**src/rtl/hb_decim2.sv**
```systemverilog
// 11-tap halfband low-pass, decimate-by-2, using one time-multiplexed MAC.
// Sits after the CIC decimator; emits one rounded, saturated sample per two accepted inputs.
module hb_decim2 #(
  parameter int                 DW = 16,
  parameter logic signed [15:0] C0 = 16'sd302,
  parameter logic signed [15:0] C1 = -16'sd2090,
  parameter logic signed [15:0] C2 = 16'sd9980,
  parameter logic signed [15:0] CC = 16'sd16384
) (
  input  logic                 clk,
  input  logic                 rst,
  input  logic signed [DW-1:0] din,
  input  logic                 din_valid,
  output logic signed [DW-1:0] dout,
  output logic                 dout_valid,
  output logic                 overrun
);

  localparam int TAPS = 11;
  localparam int CW   = 16;
  localparam int SW   = DW + 1;
  localparam int PW   = SW + CW;
  localparam int AW   = PW + 3;
  localparam int FRAC = 15;

  localparam logic signed [AW-1:0] RND     = AW'(2 ** (FRAC - 1));
  localparam logic signed [AW-1:0] OUT_MAX = AW'(2 ** (DW - 1) - 1);
  localparam logic signed [AW-1:0] OUT_MIN = -OUT_MAX - AW'(1);

  typedef enum logic [2:0] {S_IDLE, S_P0, S_P1, S_P2, S_OUT} state_e;

  state_e               state_q, state_d;
  logic                 start_q, start_d;
  logic                 phase_q, phase_d;
  logic                 overrun_q, overrun_d;
  logic                 dout_valid_q, dout_valid_d;
  logic signed [DW-1:0] dout_q, dout_d;
  logic signed [AW-1:0] acc_q, acc_d;
  logic signed [DW-1:0] x_q [TAPS];

  logic                 ready;
  logic                 accept;
  logic signed [SW-1:0] opa;
  logic signed [CW-1:0] coef;
  logic signed [PW-1:0] prod;
  logic signed [AW-1:0] prod_ext;
  logic signed [AW-1:0] acc_fin;
  logic signed [AW-1:0] rounded;
  logic signed [AW-1:0] shifted;
  logic signed [DW-1:0] sat_val;

  function automatic logic signed [SW-1:0] pair_sum(input logic signed [DW-1:0] a,
                                                    input logic signed [DW-1:0] b);
    return $signed({a[DW-1], a}) + $signed({b[DW-1], b});
  endfunction

  // start_q covers the cycle between the trigger edge and entry into P0, so the
  // block is busy for four edges; OUT already accepts, as the FSM is leaving.
  assign ready  = ((state_q == S_IDLE) && !start_q) || (state_q == S_OUT);
  assign accept = din_valid && ready;

  always_comb begin
    opa  = '0;
    coef = '0;
    case (state_q)
      S_P0:    begin opa = pair_sum(x_q[0], x_q[10]); coef = C0; end
      S_P1:    begin opa = pair_sum(x_q[2], x_q[8]);  coef = C1; end
      S_P2:    begin opa = pair_sum(x_q[4], x_q[6]);  coef = C2; end
      S_OUT:   begin opa = $signed({x_q[5][DW-1], x_q[5]}); coef = CC; end
      default: ;
    endcase
  end

  assign prod     = opa * coef;
  assign prod_ext = $signed({{(AW-PW){prod[PW-1]}}, prod});
  assign acc_fin  = acc_q + prod_ext;
  assign rounded  = acc_fin + RND;
  assign shifted  = rounded >>> FRAC;

  always_comb begin
    if (shifted > OUT_MAX)      sat_val = OUT_MAX[DW-1:0];
    else if (shifted < OUT_MIN) sat_val = OUT_MIN[DW-1:0];
    else                        sat_val = shifted[DW-1:0];
  end

  // NOTE: every next-state signal takes its hold value first, so no path can
  // leave one unassigned and infer a latch.
  always_comb begin
    state_d      = state_q;
    start_d      = 1'b0;
    phase_d      = phase_q;
    overrun_d    = overrun_q;
    acc_d        = acc_q;
    dout_d       = dout_q;
    dout_valid_d = 1'b0;

    if (din_valid && !ready) overrun_d = 1'b1;
    if (accept) begin
      phase_d = ~phase_q;
      start_d = phase_q;
    end

    case (state_q)
      S_IDLE: if (start_q) state_d = S_P0;
      S_P0: begin
        acc_d   = prod_ext;
        state_d = S_P1;
      end
      S_P1: begin
        acc_d   = acc_fin;
        state_d = S_P2;
      end
      S_P2: begin
        acc_d   = acc_fin;
        state_d = S_OUT;
      end
      S_OUT: begin
        acc_d        = acc_fin;
        dout_d       = sat_val;
        dout_valid_d = 1'b1;
        state_d      = S_IDLE;
      end
      default: state_d = S_IDLE;
    endcase
  end

  // NOTE: sequential state uses non-blocking assignments so all registers
  // update from the same pre-edge values.
  always_ff @(posedge clk) begin
    if (rst) begin
      state_q      <= S_IDLE;
      start_q      <= 1'b0;
      phase_q      <= 1'b0;
      overrun_q    <= 1'b0;
      acc_q        <= '0;
      dout_q       <= '0;
      dout_valid_q <= 1'b0;
    end else begin
      state_q      <= state_d;
      start_q      <= start_d;
      phase_q      <= phase_d;
      overrun_q    <= overrun_d;
      acc_q        <= acc_d;
      dout_q       <= dout_d;
      dout_valid_q <= dout_valid_d;
    end
  end

  // NOTE: the delay line is cleared on reset so the first outputs after reset
  // are the filter's response to zero history, not to stale samples.
  always_ff @(posedge clk) begin
    if (rst) begin
      for (int i = 0; i < TAPS; i++) x_q[i] <= '0;
    end else if (accept) begin
      x_q[0] <= din;
      for (int i = 1; i < TAPS; i++) x_q[i] <= x_q[i-1];
    end
  end

  assign dout       = dout_q;
  assign dout_valid = dout_valid_q;
  assign overrun    = overrun_q;

endmodule
```
**config.mk**
```make
export PLATFORM = asap7
export DESIGN_NAME = hb_decim2
export DESIGN_NICKNAME = d
export VERILOG_FILES = /design/src/rtl/hb_decim2.sv
export SDC_FILE = /design/constraint.sdc
export NUM_CORES = 1
export LEC_CHECK = 0
export BUFFER_PORTS_ARGS = -buffer_cell BUFx2_ASAP7_75t_R
export CORE_ASPECT_RATIO = 1.2
export CORE_UTILIZATION = 45
export CORNER = BC
export DETAILED_ROUTE_END_ITERATION = 8
export PLACE_DENSITY = 0.63
export SYNTH_ARGS = -nofsm -noshare
export SYNTH_HDL_FRONTEND = slang
export SYNTH_SLANG_ARGS = --single-unit
```
**constraint.sdc**
```tcl
# times in ps, capacitances in fF
create_clock -name clk -period 3350 [get_ports clk]
set_input_delay 670 -clock clk [delete_from_list [all_inputs] [get_ports clk]]
set_output_delay 670 -clock clk [all_outputs]
set_load 0.5 [all_outputs]
```
Yosys cells after proc, flatten, opt, wreduce, memory -nomap -nowiden:

Memory sizes are Yosys's and may differ from the RTL's.
Index checks and enable logic that the tools add are counted.

* add/subtract/negate cells: 5
* multiply operators: 1
* $lt $le $gt $ge: 2
* equality and inequality tests: 5
* muxes and demuxes: 24
* bitwise operators: 13
* reductions and logical operators: 10

Operators with widths (count)
* two-way mux 16 bit: 13
* case mux 36 bit (2 select lines): 1
* case mux 17 bit (4 select lines): 1
* case mux 16 bit (4 select lines): 1
* adder 16 x 16 -> 17 bit: 3
* adder 36 x 16 -> 36 bit (second input constant): 1
* adder 36 x 33 -> 36 bit: 1
* multiplier 17 x 16 -> 33 bit: 1
* greater-than comparator 21 x 16 -> 1 bit (second input constant): 1
* less-than comparator 21 x 16 -> 1 bit (second input constant): 1
* case mux 3 bit (4 select lines): 1
* bitwise OR 1 bit: 11
* equality test 3 x 2 -> 1 bit (second input constant): 2
* two-way mux 1 bit: 6
* equality test 3 x 1 -> 1 bit (second input constant): 1
* equality test 3 bit (second input constant): 1
* logical AND 1 bit: 3
* logical NOT 3 bit: 1
* two-way mux 3 bit: 1
* OR reduction 3 bit: 1
* logical NOT 1 bit: 2
* inequality test 2 bit (second input constant): 1
* inverter 1 bit: 2
* nonzero test 2 bit: 1
* 2 further kinds: 2

* register bits after elaboration: 59
* RAM bits: 176
* output and inout port bits: 18
* memories kept: 1

Memories
* x_q: depth 11, width 16, read ports 11, clocked after Yosys merged registers in 0, write ports 11, RTL line 39 `logic signed [DW-1:0] x_q [TAPS];`

Longest topological paths before layout:

Gate-level depths: netlist of the first run.

* depth after elaboration: 8
* gate-level depth with buffers: 55
* gate-level depth less buffers: 54

Least setup slack after synthesis of the first run:

OpenSTA, ideal clock, no wires.

* path kind: reg2reg
* from: memory x_q[4][0] (netlist: x_q[2][0])
* to: register dout_q[12] (netlist: dout[12])
* library setup time: 9.2 ps
* data arrival time: 1240.2 ps
* data required time: 3340.8 ps
* setup slack: 2100.6 ps
* stages on the path, launching flop included: 53
* period minus slack after synthesis: 1249.4 ps
* cells stage by stage: DFFHQNx1 -> OR2x2 -> MAJx2 -> MAJx2 -> OA211x2 -> AO21x1 -> OA21x2 -> AO21x1 -> MAJx2 -> MAJx2 -> OA211x2 -> AO21x1 -> OA21x2 -> AO21x1 -> MAJx2 -> MAJx2 -> INVx1 -> FAx1 -> [17 not listed] -> AO221x1 -> NAND2x1 -> MAJx2 -> MAJx2 -> XNOR2x2 -> XNOR2x2 -> OR3x1 -> AO21x1 -> AND4x1 -> AO211x2 -> AND3x1 -> XNOR2x2 -> OR5x1 -> OR3x1 -> OA31x2 -> OR2x2 -> BUFx6f -> AO32x1

RTL lines
* start, declared: RTL line 39
* end signal, assigned: RTL line 144 `dout_q <= dout_d;`
* end, declared: RTL line 37 `logic signed [DW-1:0] dout_q, dout_d;`

Worst setup path after layout of the first run:

* from: register state_q[1]
* to: register dout_q[6] (netlist: dout[6])

* cells in the longest elaborated chain, start to end: 8

RTL lines
* start, declared: RTL line 32 `state_e state_q, state_d;`
* start signal, assigned: RTL line 139 `state_q <= state_d;`
* equality test 3 bit (tied with other cells): RTL line 65, 103
* case mux 17 bit (4 select lines) or case mux 16 bit (4 select lines) (tied branches): RTL line 65 `case (state_q)`
* multiplier 17 x 16 -> 33 bit: RTL line 74 `assign prod = opa * coef;`
* adder 36 x 33 -> 36 bit: RTL line 76 `assign acc_fin = acc_q + prod_ext;`
* adder 36 x 16 -> 36 bit: RTL line 77 `assign rounded = acc_fin + RND;`
* less-than comparator 21 x 16 -> 1 bit: RTL line 82 `else if (shifted < OUT_MIN) sat_val = OUT_MIN[DW-1:0];`
* two-way mux 16 bit: RTL line 82
* two-way mux 16 bit: RTL line 81 `if (shifted > OUT_MAX) sat_val = OUT_MAX[DW-1:0];`

Parallel ways exist; a longest one is shown, timed or not.
A chain may end at the register's enable or synchronous reset.

==> results of run 1 <==
## layer usage
metal  vias to the layer above  track usage
M1                        8331            -
M2                       12600        0.213
M3                         949        0.208
M4                          63       0.0110
M5                           2       0.0103
M6                           0            0
M7                           -            0
## where the power goes
| part | internal, mW | switching [mW] | total (mW) |
|---|---|---|---|
| Combinational | 0.0296 | 0.0394 | 0.0692 |
| Clock | 0.0442 | 0.0414 | 0.0856 |
| Sequential | 0.110 | 0.00461 | 0.114 |
| Total | 0.184 | 0.0855 | 0.269 |
## kinds of logic (layout without fill, tap and decap cells)
kind of cell	after synthesis	count (layout)	share of synthesized area
AOI/OAI and AO/OA	674	674	0.258
DFF	234	234	0.205
xor gates and xnor gates	302	302	0.146
adders and majority gates	238	238	0.130
buffers and inverters	500	416	0.0809
and+or+nand+nor	668	668	0.182
## cell usage in the layout (no fill, tap or decap), drive strengths merged, types with 16 or more instances in the layout
cell,synthesis,routed
FA,164,164
OA211,66,66
AOI22,16,16
AND2,132,132
AND4,27,27
NOR2,80,80
XNOR2,202,202
AOI211,25,25
XOR2,100,100
DFFHQN,234,234
NAND2,153,153
OR3,79,79
AO22,23,23
AO221,17,17
BUF,154,66
OR2,86,86
OAI21,51,51
OA21,96,96
AOI21,34,34
AND3,68,68
AO21,97,97
INV,346,349
MAJ,74,74
OAI22,172,172
OR4,18,18
AO32,29,29
## flip-flops by register name (all words and copies together), names as in the netlist
register / flops
acc_q: 35
dout: 16
dout_valid: 1
overrun: 1
phase_q: 1
start_q: 1
state_q: 3
x_q: 176
## path summary, 6_finish.rpt
path,start,to,cells past startpoint
hold / removal,x_q[1][23],x_q[2][7],1
setup / recovery,state_q[1],dout[6],39
hold reg to reg,x_q[1][23],x_q[2][7],1
setup reg to reg,state_q[1],dout[6],39
## cell type report
type                    instances  area (um^2)  area share
flip-flops and latches        234         68.2       0.202
inverters                     346         15.1      0.0449
repair buffers                 44         3.44      0.0102
clock buffers                  22         5.21      0.0154
well taps                     220         6.42      0.0190
multi-input cells            1882          238       0.706
clock inverters                 4        0.758     0.00225
==> impl_metrics.toml, run 1 <==
[place]
gp_congestion = 0.653
place_ws_ps = 1941
place_hpwl_um = 5270
io_buffer_count = 36
dpl_cell_area_um2 = 332
dp.cells = 2726

[sta]
max_freq_mhz = 706
worst_hold_slack_ps = 32.4
slew_headroom = -0.109
slew_violations = 30
setup_tns_ps = 0
setup_ws_ps = 1933
clock_skew_ps = 6.05
setup-violations-final = 0
hold_viol = 0
fin_crit_ps = 1417
worst_pin_slew_ps = 355
rsz0062_at_grt = "false"
min_period_over_period = 0.423

[floorplan]
pin_count = 37
core_area_um2 = 736
start_util = 0.453
die_h_um = 31.8
dieArea_um2 = 854
rows = 110
dieWidth_um = 26.8

[min_path]
hold_path_class = "register to register"

[global_route]
grt_pass1_vias = 20300
grt_usage = 0.0923
grt_pass1_wl_um = 10500
overflow = 0
grt_max_degree = 83

[yosys]
syn_inst = 2616
ys_async_sr_fraction = 0
synth_commonest_cells = "INVx1 (345), DFFHQNx1 (234), XNOR2x2 (196), OAI22x1 (172), FAx1 (164)"
yosysTopAreaCellShare = 0.205
synth_nets = 2799
synth.most_common_cell = "INVx1"
ys_seq_area_frac = 0.205
yosysWarnings = 2
synthFlopType = "DFFHQNx1"
ys_ff_latch = 234
ys_top_cells_by_area = "DFFHQNx1 (20%), FAx1 (10%), XNOR2x2 (9.4%)"
avgSynthCellArea_um2 = 0.127
synth_area_um2 = 333
synth_top_area_cell = "DFFHQNx1"
synth_cell_types = 44

[power]
power.leakage_nw = 239
finalPower_mw = 0.269
powerDensity_nw_per_um2 = 798
irDropWorstVdd_uv = 524

[clock_network]
clock_latency_ps = 67
clock_sinks = 234
clockBufferDepth = 3
tritoncts = "done"
htree_levels = 1
cts_resized = 0
root_buffer = "BUFx8"
clk_pin_slew_worst_paths_ps = 13
cts_hold_buffers = 0
cts_setup_buffers = 0
numCtsBuffers = 15

[layout]
diodes = 0
drive_gt1_frac = 0.343
final_cells = 2752
design_area_um2 = 338
fill_cells = 3599
final_util = 0.458
nets = 2706
synthToLayoutAreaGrowth_pct = 1.24

[routing]
routed-wl-m3_um = 3540
routed_wl_um = 6610
drt_first_pass_iters = 4
num_vias = 21900
drt-m2-wl_um = 2540
wire_per_inst_um = 2.40
drtIter0Drc = 515
wl_m4_um = 437
via_per_inst = 7.97
drcViolationCount = 0
ant_nets = 0

[critical_path]
cpMaxStageDelayCell = "FAx1"
arrival_ps = 1479
r2r_slack_ps = 1933
worst_path_largest_cell_delay_ps = 137
crit_top_cell = "INVx1"
crit_path_start_kind = "register"
worst_ep_required_time_ps = 3412
critical_path_class = "register to register"
crit_fanout = 33
path_delay_family = "simple AND/OR/NAND/NOR gates"
path_buf_inv = 7
endpoint_kind = "register"

[run_status]
violations = "max-slew violations"
outcome = "complete, but fails checks"

[run]
cap_violations = 0
Note: power is estimated with default switching activity, not from simulation.
==> run 2, diff against run 1 <==
==> constraint.sdc (replaced) <==
# times in ps, capacitances in fF
create_clock -name clk -period 1360 [get_ports clk]
set_input_delay 272 -clock clk [delete_from_list [all_inputs] [get_ports clk]]
set_output_delay 272 -clock clk [all_outputs]
set_load 0.5 [all_outputs]
==> impl_metrics.toml, run 2 (synthesized netlist as in run 1, its figures left out) <==
[routing]
ant_nets = 0
num_vias = 22000
via_per_inst = 7.96
drtIter0Drc = 572
drt_first_pass_iters = 4
drcViolationCount = 0
wire_per_inst_um = 2.39
routed_wl_um = 6620

[sta]
setup_tns_ps = 0
setup-violations-final = 0
clock_skew_ps = 6.19
min_period_over_period = 0.956
fin_crit_ps = 1300
max_freq_mhz = 769
rsz0062_at_grt = "false"
slew_headroom = -0.200
slew_violations = 48
worst_pin_slew_ps = 384
hold_viol = 0

[critical_path]
crit_path_start_kind = "register"
endpoint_kind = "register"
critical_path_class = "register to register"
path_delay_family = "adder cells"
worst_path_largest_cell_delay_ps = 84
r2r_slack_ps = 60
r2r-start = "x_q[2][0]"
arrival_ps = 1363
path_buf_inv = 6
cpMaxStageDelayCell = "FAx1"
crit_path_start = "x_q[2][0]"
crit_fanout = 11
worst_ep_required_time_ps = 1422

[layout]
drive_gt1_frac = 0.347
diodes = 0
largest_register_ffs = 176
largest_register = "x_q"
final_common_cell = "INVx1"
final_cell_mix = "INVx1 (345), DFFHQNx1 (234), XNOR2x2 (196), OAI22x1 (172), FAx1 (164)"
final_util = 0.461
nets = 2721
synthToLayoutAreaGrowth_pct = 1.72

[global_route]
grt_max_degree = 111
grt_pass1_vias = 20600
grt_usage = 0.0923
overflow = 0
grt_pass1_wl_um = 10500

[floorplan]
core_area_um2 = 736
pin_count = 37
dieArea_um2 = 854
dieWidth_um = 26.8
rows = 110
die_h_um = 31.8
start_util = 0.453

[power]
powerDensity_nw_per_um2 = 1960
irDropWorstVdd_uv = 1170
power.leakage_nw = 241
finalPower_mw = 0.666

[clock_network]
htree_levels = 1
clock_sinks = 234
cts_resized = 0
numCtsBuffers = 15
clock_latency_ps = 68
cts_hold_buffers = 0
tritoncts = "done"
cts_setup_buffers = 0
clockBufferDepth = 3
clk_pin_slew_worst_paths_ps = 16
root_buffer = "BUFx8"

[min_path]
hold_path_class = "register to register"
worstHoldStart = "x_q[4][23]"

[place]
gp_congestion = 0.615
io_buffer_count = 36
place_hpwl_um = 5260

[run_status]
outcome = "complete, but fails checks"
violations = "max-slew violations"

[run]
cap_violations = 0
## run 2: cell count changes in the layout (fill, tap and decap cells not counted), sizes merged
cell and delta:
CKINVDC +1, BUF +13, INV +1
## run 2: final cells by class
type,instances,area (um^2)
Tap cell,220,6.42
Clock inverter,6,1.14
Clock buffer,20,5.10
Fill cell,3602,397
Multi-Input combinational cell,1882,238
Sequential cell,234,68.2
Timing Repair Buffer,59,4.75
Inverter,346,15.1
## run 2: final timing paths
path          endpoint  cells past startpoint
min reg2reg  x_q[5][7]                      1
min          x_q[5][7]                      1
max            dout[6]                     53
max reg2reg    dout[6]                     53
## run 2: power by group
group / internal [mW] / total, mW / leakage [nW] / switching (mW)
Clock: 0.109 / 0.213 / 5.68 / 0.105
Combinational: 0.0735 / 0.171 / 196 / 0.0974
Sequential: 0.270 / 0.281 / 38.5 / 0.0111
## run 2: stage by stage
step           worst slack (ps)  hold slack (ps)  area, um^2  std cells
3_3_place_gp               67.1             36.8         333       2741
4_1_cts                    59.9             34.6         339       2767
6_report                   59.5             33.4         339       2767
3_5_place_dp               56.4             37.0         333       2741
5_1_grt                    18.6             33.7         339       2767
2_1_floorplan               111             36.1         333       2616
## run 2: routing by layer
| layer | up-vias | wire length (um) | part of all wire | GRT usage |
|---|---|---|---|---|
| M1 | 8362 | - | - | - |
| M2 | 12700 | 2560 | 0.39 | 0.214 |
| M3 | 884 | 3560 | 0.54 | 0.207 |
| M4 | 80 | 408 | 0.062 | 0.0103 |
| M5 | 0 | 88 | 0.013 | 0.0113 |
| M6 | 0 | 0 | 0 | 0 |
| M7 | - | 0 | 0 | 0.000131 |
## run 2: worst reg2reg max path: cells and delay by family, from the launching register on
family	cells	stage delay, ps
and+or+nand+nor	11	244
buffers and inverters	6	76
AOI/OAI and AO/OA	18	375
DFF	1	48
xor gates and xnor gates	3	88
adders and majority gates	15	465
==> run 3, diff against run 2 <==
--- a/config.mk
+++ b/config.mk
@@ -7,10 +7,10 @@
 export LEC_CHECK = 0
 export BUFFER_PORTS_ARGS = -buffer_cell BUFx2_ASAP7_75t_R
 export CORE_ASPECT_RATIO = 1.2
-export CORE_UTILIZATION = 45
+export CORE_UTILIZATION = 60
 export CORNER = BC
 export DETAILED_ROUTE_END_ITERATION = 8
-export PLACE_DENSITY = 0.63
+export PLACE_DENSITY = 0.79
 export SYNTH_ARGS = -nofsm -noshare
 export SYNTH_HDL_FRONTEND = slang
 export SYNTH_SLANG_ARGS = --single-unit
==> impl_metrics.toml, run 3 (synthesized netlist as in run 1, its figures left out) <==
[run_status]
outcome = "finished, final reports clean"

[routing]
via_per_inst = 8.17
ant_nets = 0
num_vias = 22300
drtIter0Drc = 527
wire_per_inst_um = 2.32
routed_wl_um = 6340
drcViolationCount = 0
drt_first_pass_iters = 6

[place]
dp.cells = 2708
place_ws_ps = 46.6
io_buffer_count = 36
gp_congestion = 0.634
place_hpwl_um = 5020

[layout]
final_cells = 2732
final_cell_mix = "INVx1 (345), DFFHQNx1 (234), XNOR2x2 (196), OAI22x1 (172), FAx1 (164)"
largest_register = "x_q"
diodes = 0
synthToLayoutAreaGrowth_pct = 1.43
drive_gt1_frac = 0.346
largest_register_ffs = 176
final_common_cell = "INVx1"
nets = 2717

[sta]
clock_skew_ps = 5.57
setup_ws_ps = 44.0
max_freq_mhz = 760
min_period_over_period = 0.968
worst_pin_slew_ps = 307
slew_violations = 0
fin_crit_ps = 1316
slew_headroom = 0.0398
setup_tns_ps = 0
worst_hold_slack_ps = 31.8
rsz0062_at_grt = "false"
setup-violations-final = 0
hold_viol = 0

[floorplan]
pin_count = 37
start_util = 0.606
dieWidth_um = 23.5
core_area_um2 = 550
die_h_um = 27.8
dieArea_um2 = 654
rows = 95

[critical_path]
cpMaxStageDelayCell = "FAx1"
critPathCapture = "dout[2]"
worst_path_largest_cell_delay_ps = 56
ff2ff_path_depth = 50
crit_fanout = 11
crit_path_start_kind = "register"
timing.rr.end = "dout[2]"
endpoint_kind = "register"
r2r_slack_ps = 44
r2r-start = "x_q[2][0]"
critical_path_class = "register to register"
arrival_ps = 1377
crit_top_cell = "MAJx2"
worst_ep_required_time_ps = 1421
crit_path_start = "x_q[2][0]"

[power]
powerDensity_nw_per_um2 = 1950
finalPower_mw = 0.658
irDropWorstVdd_uv = 1890
power.leakage_nw = 240

[min_path]
hold_path_class = "register to register"
whs_path_depth = 1

[clock_network]
clock_latency_ps = 65
clockBufferDepth = 3
clock_sinks = 234
cts_setup_buffers = 0
tritoncts = "done"
clk_pin_slew_worst_paths_ps = 19
root_buffer = "BUFx8"
numCtsBuffers = 14
htree_levels = 1
cts_hold_buffers = 0
cts_resized = 0

[global_route]
overflow = 0
grt_pass1_vias = 20700
grt_usage = 0.115
grt_pass1_wl_um = 10200
grt_max_degree = 111

[run]
cap_violations = 0
[run 3: worst min path at each step]
stage	startpoint	end	slack (ps)
after floorplan	x_q[1][18]	x_q[2][2]	36
after global placement	x_q[4][27]	x_q[5][11]	37
after detailed placement	x_q[3][25]	x_q[4][9]	37
after CTS	x_q[4][23]	x_q[5][7]	33
after global routing	x_q[3][30]	x_q[4][14]	33
final	x_q[0][29]	x_q[1][13]	32
[run 3: final cells by class]
class                      instances  area [um^2]
tap                              190         5.54
inverter                         346         15.1
timing repair buffer              56         4.49
fill                            2695          212
sequential                       234         68.2
clock inverter                     8         1.82
multi-input combinational       1882          238
clock buffer                      16         4.61
[run 3: through the flow]
step	utilization	instance area [um^2]
after floorplan	-	333
after global placement	0.603	332
after detailed placement	0.603	332
after CTS	0.615	338
after global routing	0.615	338
final	0.615	338
[run 3: critical path: cells and delay by family (launching register included)]
family	cells	cell delay, ps
buffers and inverters	6	93
flip-flops	1	49
AND/OR/NAND/NOR	10	241
XOR/XNOR	4	127
adder cells (fa/ha/maj)	15	484
AO/OA/AOI/OAI	15	308
[run 3: power by group]
group | switching, mW | leakage (nW) | total (mW) | internal [mW]
Clock | 0.104 | 5.43 | 0.206 | 0.102
Sequential | 0.0114 | 38.5 | 0.281 | 0.270
Combinational | 0.0974 | 196 | 0.171 | 0.0733
[run 3: per-layer routing]
metal | vias up | track usage | wire length [um]
M7 | - | 0 | 0
M6 | 0 | 0 | 3
M5 | 3 | 0.0158 | 112
M4 | 105 | 0.0122 | 529
M3 | 1214 | 0.267 | 3510
M2 | 12700 | 0.256 | 2190
M1 | 8360 | - | -
